File: config.mk
export PLATFORM = ihp-sg13g2
export DESIGN_NAME = pes_ptvm_ctrl_flat
export DESIGN_NICKNAME = d
export VERILOG_FILES = /design/src/rtl/pes_ptvm_ctrl_if.sv /design/src/rtl/pes_ptvm_ctrl.sv /design/src/flat_wrapper.sv
export SDC_FILE = /design/constraint.sdc
export NUM_CORES = 1
export LEC_CHECK = 0
export BUFFER_PORTS_ARGS = -buffer_cell sg13g2_buf_2
export CAP_MARGIN = 20
export CELL_PAD_IN_SITES_DETAIL_PLACEMENT = 0
export CELL_PAD_IN_SITES_GLOBAL_PLACEMENT = 1
export CORE_AREA = 25 25 88 91
export CTS_CLUSTER_DIAMETER = 80
export CTS_CLUSTER_SIZE = 5
export DETAILED_ROUTE_END_ITERATION = 12
export DIE_AREA = 0 0 113 116
export PLACE_DENSITY_LB_ADDON = 0.1
export SLEW_MARGIN = 10
export SYNTH_ARGS = -nofsm -noshare
export SYNTH_HDL_FRONTEND = slang
export SYNTH_SLANG_ARGS = --single-unit
File: constraint.sdc
create_clock -name clk -period 1 [get_ports clk]
set_input_delay 0.1 -clock clk [delete_from_list [all_inputs] [get_ports clk]]
set_output_delay 0.1 -clock clk [all_outputs]
set_load 0.02 [all_outputs]
File: src/rtl/pes_ptvm_ctrl_if.sv
// Coin/mechanism bus of the ticket vending controller.
// The controller takes the slave side: it receives the coin strobe, the user
// cancel and the two mechanism acks, and drives the requests and status.
interface pes_ptvm_ctrl_if #(
    parameter int CREDIT_W = 3
);
    logic                coin_vld;
    logic [1:0]          coin_val;
    logic                cancel;
    logic                disp_ack;
    logic                chg_ack;
    logic                disp_req;
    logic                chg_req;
    logic [CREDIT_W-1:0] credit;
    logic                busy;
    logic                coin_rej;
    logic                vend_done;

    // Controller side
    modport slave (
        input  coin_vld, coin_val, cancel, disp_ack, chg_ack,
        output disp_req, chg_req, credit, busy, coin_rej, vend_done
    );

    // Coin acceptor / mechanism driver side
    modport master (
        output coin_vld, coin_val, cancel, disp_ack, chg_ack,
        input  disp_req, chg_req, credit, busy, coin_rej, vend_done
    );
endinterface

File: src/rtl/pes_ptvm_ctrl.sv
// Ticket vending transaction controller.
// Accumulates coin credit up to PRICE, then runs the dispenser handshake and
// returns any remaining credit one unit per change-unit ack. A cancel while
// collecting refunds the whole credit without issuing a ticket.
// Optional feature: define VEND_TIMEOUT_EN to refund automatically after
// TIMEOUT_CYC idle cycles in the collecting state.
// All outputs come straight from registers; reset is asynchronous, active low.
module pes_ptvm_ctrl #(
    parameter int PRICE       = 3,
    parameter int CREDIT_W    = 3,
    parameter int TIMEOUT_CYC = 1000,
    parameter int TMR_W       = 10
) (
    input  logic              clk,
    input  logic              rst,
    pes_ptvm_ctrl_if.slave    bus
);

    typedef enum logic [1:0] {
        IDLE     = 2'd0,
        COLLECT  = 2'd1,
        DISPENSE = 2'd2,
        CHANGE   = 2'd3
    } state_t;

    localparam logic [CREDIT_W-1:0] PRICE_C = CREDIT_W'(PRICE);
    localparam logic [CREDIT_W-1:0] ONE_C   = CREDIT_W'(1);

    // Elaboration-time parameter sanity: credit must hold PRICE+1 and the
    // timer must be able to reach TIMEOUT_CYC-1.
    if (PRICE < 1) begin : g_bad_price
        $error("pes_ptvm_ctrl: PRICE must be at least 1");
    end
    if ((PRICE + 1) > ((1 << CREDIT_W) - 1)) begin : g_bad_credit_w
        $error("pes_ptvm_ctrl: CREDIT_W too small to hold PRICE+1");
    end
    if ((TIMEOUT_CYC < 2) || ((TIMEOUT_CYC - 1) > ((1 << TMR_W) - 1))) begin : g_bad_tmr_w
        $error("pes_ptvm_ctrl: TMR_W cannot hold TIMEOUT_CYC-1");
    end

    state_t              r_state;
    logic [CREDIT_W-1:0] r_credit;
    logic                r_vend;        // 1 once a ticket was issued in this transaction
    logic                r_disp_req;
    logic                r_chg_req;
    logic                r_busy;
    logic                r_coin_rej;
    logic                r_vend_done;

    logic [CREDIT_W-1:0] w_coin_units;
    logic                w_coin_ok;
    logic                w_coin_in;
    logic [CREDIT_W-1:0] w_sum;
    logic [CREDIT_W-1:0] w_credit_new;
    logic                w_timeout;
    logic                w_refund;

    // Decode the coin value; only 1- and 2-unit coins are legal
    always_comb begin
        w_coin_units = '0;
        w_coin_ok    = 1'b0;
        case (bus.coin_val)
            2'b01: begin
                w_coin_units = CREDIT_W'(1);
                w_coin_ok    = 1'b1;
            end
            2'b10: begin
                w_coin_units = CREDIT_W'(2);
                w_coin_ok    = 1'b1;
            end
            default: begin
                w_coin_units = '0;
                w_coin_ok    = 1'b0;
            end
        endcase
    end

    assign w_coin_in    = bus.coin_vld & w_coin_ok;
    assign w_sum        = r_credit + w_coin_units;
    // A coin landing together with a refund decision is credited first
    assign w_credit_new = w_coin_in ? w_sum : r_credit;

`ifdef VEND_TIMEOUT_EN
    logic [TMR_W-1:0] r_timer;

    assign w_timeout = (r_state == COLLECT) && (r_timer == TMR_W'(TIMEOUT_CYC - 1));

    // Idle timer: counts cycles spent in COLLECT, restarts on every accepted
    // coin and whenever COLLECT is left (cancel or timeout refund included)
    always_ff @(posedge clk or negedge rst) begin
        if (!rst) begin
            r_timer <= '0;
        end else if ((r_state == COLLECT) && !w_coin_in && !bus.cancel && !w_timeout) begin
            r_timer <= r_timer + TMR_W'(1);
        end else begin
            r_timer <= '0;
        end
    end
`else
    // Without the timeout option COLLECT waits for coins or cancel forever
    assign w_timeout = 1'b0;
`endif

    // Leaving COLLECT as a refund: cancel always wins, the timeout only when
    // no coin arrives in the same cycle (a coin restarts the idle period)
    assign w_refund = (r_state == COLLECT) && (bus.cancel || (w_timeout && !w_coin_in));

    // Transaction FSM with registered outputs
    always_ff @(posedge clk or negedge rst) begin
        if (!rst) begin
            r_state     <= IDLE;
            r_credit    <= '0;
            r_vend      <= 1'b0;
            r_disp_req  <= 1'b0;
            r_chg_req   <= 1'b0;
            r_busy      <= 1'b0;
            r_coin_rej  <= 1'b0;
            r_vend_done <= 1'b0;
        end else begin
            r_coin_rej  <= 1'b0;
            r_vend_done <= 1'b0;
            case (r_state)
                IDLE, COLLECT: begin
                    if (bus.coin_vld && !w_coin_ok) begin
                        r_coin_rej <= 1'b1;
                    end
                    if (w_refund) begin
                        r_credit  <= w_credit_new;
                        r_vend    <= 1'b0;
                        r_chg_req <= 1'b1;
                        r_busy    <= 1'b1;
                        r_state   <= CHANGE;
                    end else if (w_coin_in) begin
                        r_credit <= w_sum;
                        if (w_sum >= PRICE_C) begin
                            r_disp_req <= 1'b1;
                            r_busy     <= 1'b1;
                            r_state    <= DISPENSE;
                        end else begin
                            r_state <= COLLECT;
                        end
                    end
                end

                DISPENSE: begin
                    // Mechanism busy: every coin bounces, cancel has no effect
                    r_coin_rej <= bus.coin_vld;
                    if (bus.disp_ack) begin
                        r_disp_req <= 1'b0;
                        r_credit   <= r_credit - PRICE_C;
                        r_vend     <= 1'b1;
                        if (r_credit != PRICE_C) begin
                            r_chg_req <= 1'b1;
                            r_state   <= CHANGE;
                        end else begin
                            r_busy      <= 1'b0;
                            r_vend_done <= 1'b1;
                            r_state     <= IDLE;
                        end
                    end
                end

                CHANGE: begin
                    r_coin_rej <= bus.coin_vld;
                    if (bus.chg_ack) begin
                        r_credit <= r_credit - ONE_C;
                        // Last unit returned: transaction complete
                        if (r_credit == ONE_C) begin
                            r_chg_req   <= 1'b0;
                            r_busy      <= 1'b0;
                            r_vend_done <= r_vend;
                            r_state     <= IDLE;
                        end
                    end
                end

                default: begin
                    r_state <= IDLE;
                end
            endcase
        end
    end

    assign bus.disp_req  = r_disp_req;
    assign bus.chg_req   = r_chg_req;
    assign bus.credit    = r_credit;
    assign bus.busy      = r_busy;
    assign bus.coin_rej  = r_coin_rej;
    assign bus.vend_done = r_vend_done;

endmodule
File: src/flat_wrapper.sv
// flat-port wrapper written by rule: the top's interface ports become plain ports
module pes_ptvm_ctrl_flat 
#(
    parameter int PRICE       = 3,
    parameter int CREDIT_W    = 3,
    parameter int TIMEOUT_CYC = 1000,
    parameter int TMR_W       = 10
)
  (clk, rst, bus_coin_vld, bus_coin_val, bus_cancel, bus_disp_ack, bus_chg_ack, bus_disp_req, bus_chg_req, bus_credit, bus_busy, bus_coin_rej, bus_vend_done);
  pes_ptvm_ctrl_if #(.CREDIT_W(CREDIT_W)) bus_i ();
  input  logic clk;
  input  logic rst;
  input wire logic [$bits(bus_i.coin_vld)-1:0] bus_coin_vld;
  input wire logic [$bits(bus_i.coin_val)-1:0] bus_coin_val;
  input wire logic [$bits(bus_i.cancel)-1:0] bus_cancel;
  input wire logic [$bits(bus_i.disp_ack)-1:0] bus_disp_ack;
  input wire logic [$bits(bus_i.chg_ack)-1:0] bus_chg_ack;
  output wire logic [$bits(bus_i.disp_req)-1:0] bus_disp_req;
  output wire logic [$bits(bus_i.chg_req)-1:0] bus_chg_req;
  output wire logic [$bits(bus_i.credit)-1:0] bus_credit;
  output wire logic [$bits(bus_i.busy)-1:0] bus_busy;
  output wire logic [$bits(bus_i.coin_rej)-1:0] bus_coin_rej;
  output wire logic [$bits(bus_i.vend_done)-1:0] bus_vend_done;
  assign bus_i.coin_vld = bus_coin_vld;
  assign bus_i.coin_val = bus_coin_val;
  assign bus_i.cancel = bus_cancel;
  assign bus_i.disp_ack = bus_disp_ack;
  assign bus_i.chg_ack = bus_chg_ack;
  assign bus_disp_req = bus_i.disp_req;
  assign bus_chg_req = bus_i.chg_req;
  assign bus_credit = bus_i.credit;
  assign bus_busy = bus_i.busy;
  assign bus_coin_rej = bus_i.coin_rej;
  assign bus_vend_done = bus_i.vend_done;
  pes_ptvm_ctrl #(.PRICE(PRICE), .CREDIT_W(CREDIT_W), .TIMEOUT_CYC(TIMEOUT_CYC), .TMR_W(TMR_W)) u_core (.clk(clk), .rst(rst), .bus(bus_i));
endmodule
File: ihp-sg13g2_excerpts/config.mk
# Excerpt of ihp-sg13g2/config.mk
# A value set with ?= is a default, which the design's own settings replace.
export DONT_USE_CELLS += \
sg13g2_lgcp_1 \
sg13g2_sighold \
sg13g2_slgcp_1 \
sg13g2_dfrbp_2
export IO_PLACER_V ?= Metal2
export IO_PLACER_H ?= Metal3
export MIN_ROUTING_LAYER    ?= Metal2
export MAX_ROUTING_LAYER    ?= Metal5
File: ihp-sg13g2_excerpts/tech.lef
# Excerpt of ihp-sg13g2/lef/sg13g2_tech.lef
LAYER Metal2
  TYPE ROUTING ;
  DIRECTION VERTICAL ;
  PITCH 0.48 ;
  WIDTH 0.20 ;
END Metal2
LAYER Metal3
  TYPE ROUTING ;
  DIRECTION HORIZONTAL ;
  PITCH 0.42 ;
  WIDTH 0.20 ;
END Metal3
LAYER Metal4
  TYPE ROUTING ;
  DIRECTION VERTICAL ;
  PITCH 0.48 ;
  WIDTH 0.20 ;
END Metal4
LAYER Metal5
  TYPE ROUTING ;
  DIRECTION HORIZONTAL ;
  PITCH 0.42 ;
  WIDTH 0.20 ;
END Metal5
# Excerpt of ihp-sg13g2/lef/sg13g2_stdcell.lef
SITE CoreSite
  CLASS CORE ;
  SIZE 0.48 BY 3.78 ;
END CoreSite
File: ihp-sg13g2_excerpts/setRC.tcl
# Excerpt of ihp-sg13g2/setRC.tcl
# kohm/um and pF/um, for estimates until the routed wires are extracted.
set_layer_rc -layer Metal2 -resistance 2.53519E-03 -capacitance 1.69121E-04
set_layer_rc -layer Metal3 -resistance 1.54329E-03 -capacitance 1.82832E-04
set_layer_rc -layer Metal4 -resistance 6.31424E-04 -capacitance 1.66454E-04
set_layer_rc -layer Metal5 -resistance 6.84051E-04 -capacitance 8.57431E-05
set_wire_rc -signal -resistance 2.07259E-03 -capacitance 1.73072E-04
set_wire_rc -clock -resistance 2.48603E-03 -capacitance 1.44812E-04
File: ihp-sg13g2_excerpts/cells.lib
/* An excerpt, not the whole library; the values are those that the flow read. It holds, for a
   selection of cell families, the type with the most total area after synthesis of run 1. Some
   cells of the worst setup path after layout of run 1 are included. Delay tables are given for some
   arcs of that path, cut to the rows and columns near its slews and loads. Further tables are
   examples, with their first few index points only. Other cells, attributes and tables are omitted.
   */
/* ihp-sg13g2/lib/sg13g2_stdcell_typ_1p20V_25C.lib */
library (sg13g2_stdcell_typ_1p20V_25C) {
  delay_model : table_lookup;
  capacitive_load_unit (1,pf);
  leakage_power_unit : "1pW";
  time_unit : "1ns";
  voltage_unit : "1V";
  nom_temperature : 25;
  nom_voltage : 1.2;
  operating_conditions (sg13g2_stdcell_typ_1p20V_25C) {
    process : 1;
    temperature : 25;
    voltage : 1.2;
  }
  power_lut_template (POWER_7x7ds1) {
    variable_1 : input_transition_time;
    variable_2 : total_output_net_capacitance;
  }
  lu_table_template (TIMING_DELAY_7x7ds1) {
    variable_1 : input_net_transition;
    variable_2 : total_output_net_capacitance;
  }
  power_lut_template (passive_POWER_7x1ds1) {
    variable_1 : input_transition_time;
  }
  cell (sg13g2_a21oi_1) {
    area : 9.072;
    cell_leakage_power : 114.477;
    pin (Y) {
      direction : "output";
      function : "!((A1*A2)+B1)";
      max_capacitance : 0.3;
      timing () {
        related_pin : "A1";
        timing_sense : negative_unate;
        timing_type : combinational;
        cell_fall (TIMING_DELAY_7x7ds1) {
          index_1 ("0.174, 0.3294, 0.6408");
          index_2 ("0.001, 0.0234");
          values ( \
            "0.0868663, 0.213236", \
            "0.112125, 0.271752", \
            "0.147382, 0.359059" \
          );
        }
      }
    }
    pin (A1) {
      direction : "input";
      capacitance : 0.00301392;
      rise_capacitance : 0.00298592;
      fall_capacitance : 0.00304192;
    }
    pin (A2) {
      direction : "input";
      capacitance : 0.00304949;
      rise_capacitance : 0.00309582;
      fall_capacitance : 0.00300316;
    }
    pin (B1) {
      direction : "input";
      capacitance : 0.00287829;
      rise_capacitance : 0.0029488;
      fall_capacitance : 0.00280779;
    }
  }
  cell (sg13g2_dfrbpq_1) {
    area : 48.9888;
    cell_leakage_power : 510.516;
    pin (Q) {
      direction : "output";
      function : "IQ";
      max_capacitance : 0.3;
      timing () {
        related_pin : "CLK";
        timing_sense : non_unate;
        timing_type : rising_edge;
        cell_fall (TIMING_DELAY_7x7ds1) {
          index_1 ("0.0186, 0.0966");
          index_2 ("0.001, 0.0234, 0.039");
          values ( \
            "0.154285, 0.209118, 0.243731", \
            "0.191894, 0.246853, 0.281603" \
          );
        }
      }
    }
    pin (CLK) {
      direction : "input";
      capacitance : 0.00276968;
      rise_capacitance : 0.00296935;
      fall_capacitance : 0.00253673;
      internal_power () {
        rise_power (passive_POWER_7x1ds1) {
          index_1 ("0.0186, 0.0966, 0.174");
          values ( \
            "0.0110468, 0.0106605, 0.0106869" \
          );
        }
      }
    }
    pin (D) {
      direction : "input";
      capacitance : 0.00141962;
      rise_capacitance : 0.00140953;
      fall_capacitance : 0.00142972;
    }
    pin (RESET_B) {
      direction : "input";
      capacitance : 0.00508666;
      rise_capacitance : 0.00509659;
      fall_capacitance : 0.00507838;
    }
    ff (IQ,IQN) {
      clear : "RESET_B'";
      clocked_on : "CLK";
      next_state : "D";
    }
  }
  cell (sg13g2_nand2_1) {
    area : 7.2576;
    cell_leakage_power : 81.2456;
    pin (Y) {
      direction : "output";
      function : "!(A*B)";
      max_capacitance : 0.3;
      timing () {
        related_pin : "A";
        timing_sense : negative_unate;
        timing_type : combinational;
        cell_rise (TIMING_DELAY_7x7ds1) {
          index_1 ("0.0186, 0.0966");
          index_2 ("0.001, 0.0234, 0.039");
          values ( \
            "0.022718, 0.0868603, 0.130096", \
            "0.0437056, 0.129513, 0.174291" \
          );
        }
      }
    }
    pin (A) {
      direction : "input";
      capacitance : 0.00288593;
      rise_capacitance : 0.00292764;
      fall_capacitance : 0.00284422;
    }
    pin (B) {
      direction : "input";
      capacitance : 0.00297812;
      rise_capacitance : 0.00309603;
      fall_capacitance : 0.0028602;
    }
  }
  cell (sg13g2_nor3_1) {
    area : 9.072;
    pin (Y) {
      direction : "output";
      function : "!(A+B+C)";
      max_capacitance : 0.3;
      timing () {
        related_pin : "B";
        timing_sense : negative_unate;
        timing_type : combinational;
        cell_rise (TIMING_DELAY_7x7ds1) {
          index_1 ("0.0186, 0.0966");
          index_2 ("0.001, 0.0234, 0.039");
          values ( \
            "0.0713288, 0.270165, 0.406929", \
            "0.0964829, 0.298894, 0.436026" \
          );
        }
      }
    }
    pin (A) {
      direction : "input";
      capacitance : 0.00301098;
      rise_capacitance : 0.00297013;
      fall_capacitance : 0.00305182;
    }
    pin (B) {
      direction : "input";
      capacitance : 0.00302226;
      rise_capacitance : 0.00301265;
      fall_capacitance : 0.00303188;
    }
    pin (C) {
      direction : "input";
      capacitance : 0.00289876;
      rise_capacitance : 0.00297618;
      fall_capacitance : 0.00282134;
    }
  }
  cell (sg13g2_o21ai_1) {
    area : 9.072;
    cell_leakage_power : 126.64;
    pin (Y) {
      direction : "output";
      function : "!((A1+A2)*B1)";
      max_capacitance : 0.3;
      internal_power () {
        related_pin : "B1";
        rise_power (POWER_7x7ds1) {
          index_1 ("0.0186, 0.0966, 0.174");
          index_2 ("0.001, 0.0234, 0.039");
          values ( \
            "0.00172614, 0.00224959, 0.00224182", \
            "0.00156982, 0.00200902, 0.00204874", \
            "0.00172095, 0.00186158, 0.00200056" \
          );
        }
      }
    }
    pin (A1) {
      direction : "input";
      capacitance : 0.00337155;
      rise_capacitance : 0.00346418;
      fall_capacitance : 0.00327892;
    }
    pin (A2) {
      direction : "input";
      capacitance : 0.0033406;
      rise_capacitance : 0.00352754;
      fall_capacitance : 0.00315366;
    }
    pin (B1) {
      direction : "input";
      capacitance : 0.00320963;
      rise_capacitance : 0.00329962;
      fall_capacitance : 0.00311964;
    }
  }
}
The excerpt's cells in the synthesized netlist of run 1
cells by type
  cell              number  total area (µm²)
  dfrbpq_1          11      538.9
  o21ai_1           14      127.0
  a21oi_1           12      108.9
  nand2_1           10      72.6
  nor3_1            4       36.3
  other types (17)  47      482.6
  all cells         98      1,366.2

Worst setup path after layout of run 1, arc by arc
Loads are pin plus wire capacitance. Wire resistance can move a delay away from a plain table lookup.

launch
  path kind = reg2reg
  clock arrival at the launching flip-flop = 0.1587 ns

arcs
  cell      pins    edge in and out  wire delay to the input (ns)  slew at the input (ns)  load capacitance (pF)  cell delay (ns)  output arrival (ns)
  dfrbpq_1  CLK->Q  rise->fall       0.0000                        0.0577                  0.0170                 0.2123           0.3710
  buf_2     A->X    fall->fall       0.0003                        0.0602                  0.0253                 0.1132           0.4845
  nand2_1   A->Y    fall->rise       0.0002                        0.0512                  0.0036                 0.0398           0.5245
  a22oi_1   A2->Y   rise->fall       0.0000                        0.0306                  0.0056                 0.0728           0.5974
  nor3_1    B->Y    fall->rise       0.0001                        0.0718                  0.0127                 0.1934           0.7909
  a21oi_1   A1->Y   rise->fall       0.0002                        0.1910                  0.0041                 0.1078           0.8990
  a21oi_1   B1->Y   fall->rise       0.0000                        0.0725                  0.0029                 0.0749           0.9739

end of the path
  arrival time = 0.9739 ns
  data required time = 1.0467 ns
  setup slack = 0.0728 ns

==> impl_metrics.csv, run 1 <==
group,metric,value,unit
outcome,status,"completed",
power,p_sw_share,34.84,%
global_routing,antenna_found_initial,0,
placement,gp_congestion,0.4775,
cts,clk_path_buf_depth,2,
floorplan,core,4010,µm²
floorplan,start_util,34.07,%
power,finalPower,2.064,mW
drt,viasPerCell,5.805,
global_routing,grt_pass1_vias,799,
timing,drv_fanout,0,
power,p_sw,0.7190,mW
cts,cts_max_level,1,
drt,final_antenna_net_count,0,
placement,pre_cts_ws,0.02387,ns
logic_synthesis,synthCells,98,
power,p_clk_share,7.4,%
critical_path,crit_fanout,6,
floorplan,taps,0,
global_routing,grt.total_usage,3.108,%
logic_synthesis,synthDistinctLibCells,22,
placement,place_area,1579,µm²
timing,fin_ws,0.07277,ns
critical_path,cpPeakStageDelay,0.21,ns
cts,postCtsHoldBufs,0,
run,drv_cap,0,
timing,post-route-period-util,92.72,%
worst_hold_path,min_path_type,"input port to flop",
critical_path,endpoint_kind,"flop",
critical_path,cp.arrival,0.97,ns
logic_synthesis,yosys_warnings,1,
floorplan,design.portCount,16,
finish,fin_nets,137,
finish,drive_above_1_share,19.53,%
logic_synthesis,netlist_area,1366,µm²
finish,layout.cells.non_filler,128,
finish,num_antenna_cells,0,
global_routing,gr-total-overflow,0,
timing,slew_violations,0,
critical_path,start_kind,"flop",
timing,setup_viol,0,
drt,drtIter0Drc,47,
logic_synthesis,ys_seq_elements,11,
timing,fmaxAchievable,1.078,GHz
power,combPwrFrac,48.8,%
placement,hpwl,2355,µm
critical_path,crit_top_cell,"a21oi_1",
timing,relSlewSlack,90.94,%
cts,insertion_delay,0.17,ns
finish,areaGrowthSynthToFinish,18.72,%
global_routing,grt_pass1_wl,4536,µm
drt,drt_pass1_iterations,6,
drt,wl,2754,µm
cts,path_clk_slew,0.07,ns
logic_synthesis,ys.flop_type,"dfrbpq_1",
finish,finalInstanceArea,1622,µm²
drt,drc,0,
power,seqPwrFrac,43.8,%
timing,skew,0.006857,ns
cts,cts_tree,"built",
power,ir_drop,6637,µV
cts,cts_made_buffers,3,
power,p_leak,153.4,nW
placement,placed_cells,123,
timing,hold_viol,0,
placement,numPortBuffers,15,
timing,whs,0.1001,ns
power,powerDensity,1272,nW/µm²
cts,root_buffer,"buf_2",
drt,drt-wirelength-per-cell,21.52,µm
critical_path,crit_required,1.05,ns
critical_path,crit_chain,"buf_2 -> nand2_1 -> a22oi_1 -> nor3_1 -> a21oi_1 -> a21oi_1",
floorplan,die_y,116,µm
floorplan,row_count,17,
timing,tightestPinTransition,0.2272,ns
critical_path,slowest_stage,"dfrbpq_1",
logic_synthesis,avgSynthCellArea,13.94,µm²
timing,tns,0,ns
timing,period_needed,0.9272,ns
power,p_int,1.344,mW
global_routing,grt_max_degree,9,
critical_path,critPathKind,"flop to flop",
logic_synthesis,synth_fp_nets,106,
cts,cts_sinks,11,
floorplan,dieArea,13110,µm²
logic_synthesis,ys_seq_area_share,39.44,%
finish,finalCoreUtilization,40.45,%
floorplan,die_width,113,µm
drt,num_vias,743,
-- cells by family after synthesis --
| logic type | after synthesis | synth area share [%] |
|---|---|---|
| mux | 1 | 1.328 |
| buf+inv | 12 | 7.703 |
| flops | 11 | 39.44 |
| xor+xnor | 3 | 3.187 |
| simple gates | 38 | 24.84 |
| compound gates | 33 | 23.50 |
-- power by group through the flow --
stage	Clock [mW]	Combinational, mW	Sequential [mW]
6_report	0.152	1.01	0.904
2_1_floorplan	0	0.635	0.934
4_1_cts	0.159	1.01	0.899
3_5_place_dp	0	1.01	0.910
5_1_grt	0.178	1.13	0.919
3_3_place_gp	0	1.02	0.910
-- cells in the final DEF (no fill, tap or decap), types with 3 or more instances in the layout --
master	count
nor3_1	4
o21ai_1	14
inv_1	8
buf_1	13
dfrbpq_1	9
buf_2	19
a21o_1	5
nand2_1	10
or2_1	3
nand2b_1	4
nand3_1	6
a21oi_1	12
nor2b_1	3
-- state kept, by name, indices dropped and copies added (netlist names) --
name                  flops
u_core.bus.busy           1
u_core.bus.chg_req        1
u_core.bus.coin_rej       1
u_core.bus.credit         3
u_core.bus.disp_req       1
u_core.bus.vend_done      1
u_core.r_state            2
u_core.r_vend             1
-- cells in the mapped netlist, types with 2 or more instances --
library cell / instances / area share (%)
buf_4: 4 / 4.2
nand2_1: 10 / 5.3
nor2_1: 2 / 1.1
o21ai_1: 14 / 9.3
nand2b_1: 4 / 2.7
xnor2_1: 2 / 2.1
nor3_1: 4 / 2.7
a21oi_1: 12 / 8.0
a22oi_1: 2 / 1.6
a21o_1: 5 / 4.6
nor2b_1: 3 / 2.0
or2_1: 3 / 2.0
nand3_1: 6 / 4.0
nor2b_2: 2 / 1.9
or3_1: 2 / 1.9
dfrbpq_1: 11 / 39
inv_1: 7 / 2.8
-- final cells by class --
| cell class | instances | area, µm² |
|---|---|---|
| clock inverters | 1 | 5.443 |
| fillers | 272 | 2388 |
| inverters | 7 | 38.10 |
| clock buffers | 3 | 27.22 |
| flip-flops and latches | 11 | 542.5 |
| repair buffers | 31 | 286.7 |
| multi-input cells | 75 | 722.1 |
-- final timing paths --
path	start	endpoint	slack, ns	cells after the start
max in group asynchronous	rst	u_core.bus.coin_rej	0.58	2
min in group asynchronous	rst	u_core.r_state[0]	0.12	1
worst min-delay path	bus_coin_vld	u_core.bus.coin_rej	0.10	3
worst max-delay path	u_core.bus.credit[1]	u_core.bus.disp_req	0.07	6
worst max register to register	u_core.bus.credit[1]	u_core.bus.disp_req	0.07	6
worst min register to register	u_core.bus.busy	u_core.bus.busy	0.31	2
-- metal layers --
metal | share of wire [%] | routed length, µm | track usage, %
Metal5 | 0.15 | 4 | 0
Metal2 | 51 | 1405 | 6.962
Metal4 | 1.9 | 52 | 0.3165
Metal3 | 47 | 1292 | 5.319
-- critical path, delay by kind of cell (launching register included) --
kind / cells / cell delay (ns)
compound gates: 3 / 0.25
buf+inv: 1 / 0.11
simple gates: 2 / 0.23
flops: 1 / 0.21
-- repair_timing --
item,CTS,global route
endpoints found under the setup margin,0,4
resized for setup,0,2
setup buffers,0,1
(Power assumes the default switching activity.)
==> run 2: changes to the inputs <==
Settings changed: PLACE_DENSITY set to 0.73, PLACE_DENSITY_LB_ADDON 0.1 to not set.
==> run 2 against run 1 <==
Sequential power fell by 1%. Flip-flop and latch count did not move. Sequential share of layout area rose by 0.11 points. Power decreased by 0.72%. Utilization shrank 0.27 points. Register-to-register slack about the same. Die area unchanged. Largest power group unchanged. Highest routed layer is now Metal4.
==> impl_metrics.csv, run 2 (synthesis results as in run 1) <==
group,metric,value,unit
cts,cts_made_buffers,3,
global_routing,grt.total_usage,3.053,%
worst_hold_path,min_path_type,"input port to flop",
global_routing,grt_max_degree,9,
critical_path,endpoint_kind,"flop",
floorplan,core,4010,µm²
timing,period_needed,0.9208,ns
power,powerDensity,1271,nW/µm²
timing,post-route-period-util,92.08,%
floorplan,taps,0,
timing,fin_ws,0.07925,ns
finish,multi_input_area,729.4,µm²
placement,place_area,1557,µm²
global_routing,grt_pass1_wl,4492,µm
finish,finalCoreUtilization,40.18,%
cts,cts_tree,"built",
finish,layout.cells.non_filler,127,
drt,wl_metal2,1701,µm
drt,dr_wl_metal4,49,µm
drt,wl_metal3,1090,µm
floorplan,design.portCount,16,
timing,setup_viol,0,
cts,clk_path_buf_depth,2,
timing,relSlewSlack,90.73,%
power,finalPower,2.049,mW
global_routing,grt_pass1_vias,697,
drt,num_vias,750,
placement,hpwl,2351,µm
placement,placed_cells,122,
drt,final_antenna_net_count,0,
cts,insertion_delay,0.16,ns
critical_path,crit_fanout,5,
global_routing,grtUsagemetal2,8.826,%
drt,wl,2841,µm
critical_path,crit_required,1.06,ns
timing,skew,0.002627,ns
finish,fin_nets,136,
global_routing,metal3_usage,3.891,%
finish,finalInstanceArea,1611,µm²
critical_path,start_kind,"flop",
finish,layout_commonest_cell,"buf_2",
floorplan,row_count,17,
power,ir_drop,12320,µV
timing,whs,0.08407,ns
timing,rsz0062_at_grt,"yes",
global_routing,busiest_layer,"Metal2",
finish,num_antenna_cells,0,
drt,viasPerCell,5.906,
run,drv_cap,0,
finish,largest_reg_flops,3,
cts,cts_sinks,11,
timing,tightestPinTransition,0.2324,ns
placement,numPortBuffers,15,
drt,drtIter0Drc,57,
power,p_leak,156.6,nW
placement,pre_cts_ws,0.01376,ns
floorplan,die_width,113,µm
drt,drt-wirelength-per-cell,22.37,µm
critical_path,critPathKind,"flop to flop",
finish,areaGrowthSynthToFinish,17.93,%
cts,root_buffer,"buf_2",
timing,hold_viol,0,
cts,path_clk_slew,0.07,ns
timing,tns,0,ns
finish,layout.area.seq,540.7,µm²
drt,drt_pass1_iterations,4,
critical_path,cp.arrival,0.98,ns
global_routing,metal4_usage,0,%
timing,drv_fanout,0,
drt,drc,0,
global_routing,gr-total-overflow,0,
floorplan,start_util,34.07,%
finish,nFillCells,262,
outcome,status,"completed",
timing,fmaxAchievable,1.086,GHz
placement,gp_congestion,0.4717,
timing,slew_violations,0,
global_routing,antenna_found_initial,0,
finish,drive_above_1_share,22.05,%
floorplan,dieArea,13110,µm²
finish,final_cell_mix,"23 x buf_2, 14 x o21ai_1, 12 x a21oi_1",
floorplan,die_y,116,µm
cts,cts_max_level,1,
## run 2: cell types whose count changed in the layout (fill, tap and decap cells not counted), sizes merged
cell  previous run  this run
buf             34        33
## run 2: where the power goes
part / switching, mW / internal, mW
sequential: 0.0854 / 0.806
combinational: 0.553 / 0.448
clock: 0.0939 / 0.0631
total: 0.732 / 1.32
## run 2: worst max-delay path, cell delays in order (launching register included)
cell and delay, ns:
dfrbpq_1 0.23, and2_1 0.12, o21ai_1 0.15, o21ai_1 0.13
a22oi_1 0.12, o21ai_1 0.08
## run 2: routing by layer
| metal | share of wire (%) | vias to the layer above |
|---|---|---|
| Metal5 | 0 | - |
| Metal4 | 1.7 | 0 |
| Metal3 | 38 | 15 |
| Metal2 | 60 | 334 |
| Metal1 | - | 401 |
## run 2: layout make-up
cell class / instances / share of cell area [%]
Clock inverter: 1 / 0.3378
Timing Repair Buffer: 30 / 16.78
Clock buffer: 3 / 1.689
Inverter: 7 / 2.365
Multi-Input combinational cell: 75 / 45.27
Sequential cell: 11 / 33.56
## run 2: final timing paths
path                                        start                   end  slack (ns)  depth (start not counted)
max in group asynchronous                     rst     u_core.r_state[1]        0.57                          2
min in group asynchronous                     rst     u_core.r_state[0]        0.13                          1
worst max register to register  u_core.r_state[0]  u_core.bus.credit[2]        0.08                          5
worst min register to register    u_core.bus.busy       u_core.bus.busy        0.30                          2
worst min-delay path                 bus_coin_vld   u_core.bus.coin_rej        0.08                          3
worst max-delay path            u_core.r_state[0]  u_core.bus.credit[2]        0.08                          5
## run 2: what timing repair did
item                                    4_1_cts  5_1_grt
setup buffers                                 0        1
pin swaps                                     0        3
endpoints found under the setup margin        1        3
resized for setup                             1        4
hold buffers                                  0        0
==> run 3: changes to the inputs <==
Settings changed: CELL_PAD_IN_SITES_DETAIL_PLACEMENT 0 to not set, CELL_PAD_IN_SITES_GLOBAL_PLACEMENT 1 to not set, PLACE_DENSITY 0.73 to 0.59.
==> run 3 against run 2 <==
Clock-buffer cell count did not move. First-iteration DRC count grew 68%. Critical path depth did not move. Critical endpoint is now u_core.bus.credit[0].
==> impl_metrics.csv, run 3 (synthesis results as in run 1) <==
group,metric,value,unit
outcome,status,"completed",
global_routing,grt_pass1_vias,746,
timing,rsz0062_at_grt,"no",
placement,hpwl,2233,µm
cts,insertion_delay,0.17,ns
drt,viasPerCell,5.833,
critical_path,endpoint_kind,"flop",
power,p_sw,0.7170,mW
worst_hold_path,min_path_type,"input port to flop",
finish,areaGrowthSynthToFinish,16.60,%
floorplan,taps,0,
power,combPwrFrac,46.1,%
global_routing,gr-total-overflow,0,
critical_path,crit_family,"compound AO/OA/AOI/OAI gates",
finish,fin_nets,135,
finish,drive_above_1_share,23.02,%
timing,post-route-period-util,91.70,%
power,powerDensity,1260,nW/µm²
global_routing,metal3_usage,4.423,%
critical_path,crit_required,1.04,ns
cts,cts_max_level,1,
drt,drtIter0Drc,96,
cts,cts_sinks,11,
cts,clk_path_buf_depth,2,
critical_path,start_kind,"flop",
global_routing,grt_max_degree,9,
critical_path,crit_chain,"and2_1 -> o21ai_1 -> o21ai_1 -> o21ai_1 -> xnor2_1",
finish,layout_commonest_cell,"buf_2",
critical_path,crit_fanout,4,
critical_path,slowest_stage,"dfrbpq_1",
timing,fmaxAchievable,1.091,GHz
global_routing,antenna_found_initial,0,
run,drv_cap,0,
cts,root_buffer,"buf_2",
floorplan,row_count,17,
cts,cts_tree,"built",
global_routing,grt_pass1_wl,4464,µm
global_routing,metal4_usage,0,%
drt,drc,0,
placement,numPortBuffers,15,
critical_path,crit_top_cell,"o21ai_1",
power,ir_drop,6931,µV
critical_path,cpPeakStageDelay,0.23,ns
critical_path,startpoint,"u_core.r_state[0]",
worst_hold_path,hold_start,"bus_coin_vld",
global_routing,busiest_layer,"Metal2",
timing,setup_viol,0,
drt,drt_pass1_iterations,4,
cts,cts_made_buffers,3,
finish,num_antenna_cells,0,
cts,postCtsHoldBufs,0,
cts,cts_resized,0,
timing,tightestPinTransition,0.2356,ns
finish,final_cell_mix,"22 x buf_2, 14 x o21ai_1, 12 x a21oi_1",
cts,path_clk_slew,0.07,ns
finish,largest_reg_flops,3,
timing,relSlewSlack,90.60,%
finish,layout.cells.non_filler,126,
critical_path,cp.arrival,0.96,ns
power,seqPwrFrac,46.1,%
power,p_sw_share,35.73,%
power,p_int,1.290,mW
drt,final_antenna_net_count,0,
drt,drt-wirelength-per-cell,21.75,µm
critical_path,critPathKind,"flop to flop",
floorplan,core,4010,µm²
timing,slew_violations,0,
floorplan,start_util,34.07,%
power,p_leak,154.8,nW
timing,period_needed,0.9170,ns
global_routing,grt.total_usage,3.022,%
drt,wl,2741,µm
timing,skew,0.01026,ns
floorplan,die_y,116,µm
placement,placed_cells,122,
floorplan,die_width,113,µm
critical_path,cp_num_buf_inv,0,
timing,tns,0,ns
floorplan,dieArea,13110,µm²
timing,hold_viol,0,
finish,finalCoreUtilization,39.73,%
power,p_clk_share,7.8,%
global_routing,grtUsagemetal2,8.017,%
floorplan,design.portCount,16,
placement,gp_congestion,0.4837,
timing,drv_fanout,0,
finish,nFillCells,270,
cts,cts_setup_buffers,0,
critical_path,r2r_start,"u_core.r_state[0]",
drt,num_vias,735,
run 3: changes by cell type in the layout (fill, tap and decap cells not counted), sizes merged:
cell	before	now
buf	33	32
run 3: metrics by stage:
| stage | area [µm²] | worst slack [ns] | hold WS (ns) | power (mW) |
|---|---|---|---|---|
| after floorplan | 1366 | 0.06856 | 0.1794 | 1.569 |
| after global placement | 1540 | -0.03124 | 0.2623 | 1.823 |
| after detailed placement | 1540 | 0.001538 | 0.2622 | 1.830 |
| after CTS | 1573 | 0.05101 | 0.08227 | 1.989 |
| after global routing | 1593 | 0.006229 | 0.08500 | 2.169 |
| final | 1593 | 0.08301 | 0.08869 | 2.007 |
run 3: path summary, 6_finish.rpt:
check | end | slack (ns) | depth (start not counted)
min in group asynchronous | u_core.bus.chg_req | 0.12 | 1
worst max-delay path | u_core.bus.credit[0] | 0.08 | 5
worst min-delay path | u_core.bus.coin_rej | 0.09 | 3
max in group asynchronous | u_core.bus.busy | 0.67 | 2
worst min register to register | u_core.bus.busy | 0.30 | 2
worst max register to register | u_core.bus.credit[0] | 0.08 | 5
run 3: worst reg2reg max path, stage by stage, from the launching register on:
cell and delay (ns):
dfrbpq_1 0.23, and2_1 0.12, o21ai_1 0.14, o21ai_1 0.12
o21ai_1 0.08, xnor2_1 0.11
run 3: routing by layer:
metal / share of wire [%] / wire [µm] / vias to the layer above
Metal5: 0 / 0 / -
Metal4: 0.66 / 18 / 0
Metal3: 41 / 1137 / 4
Metal2: 58 / 1584 / 331
Metal1: - / - / 400
run 3: cell type report:
cell class / count / area, µm² / share of cell area (%)
clock buffers: 3 / 27.22 / 1.708
inverters: 7 / 38.10 / 2.392
clock inverters: 1 / 5.443 / 0.3417
multi-input cells: 75 / 733.0 / 46.01
flip-flops and latches: 11 / 544.3 / 34.17
repair buffers: 29 / 244.9 / 15.38
run 3: power by group through the flow:
stage	sequential (mW)	combinational, mW	clock, mW
3_3_place_gp	0.920	0.904	0
5_1_grt	0.947	1.04	0.179
4_1_cts	0.912	0.914	0.163
3_5_place_dp	0.925	0.905	0
2_1_floorplan	0.934	0.635	0
6_report	0.925	0.925	0.157
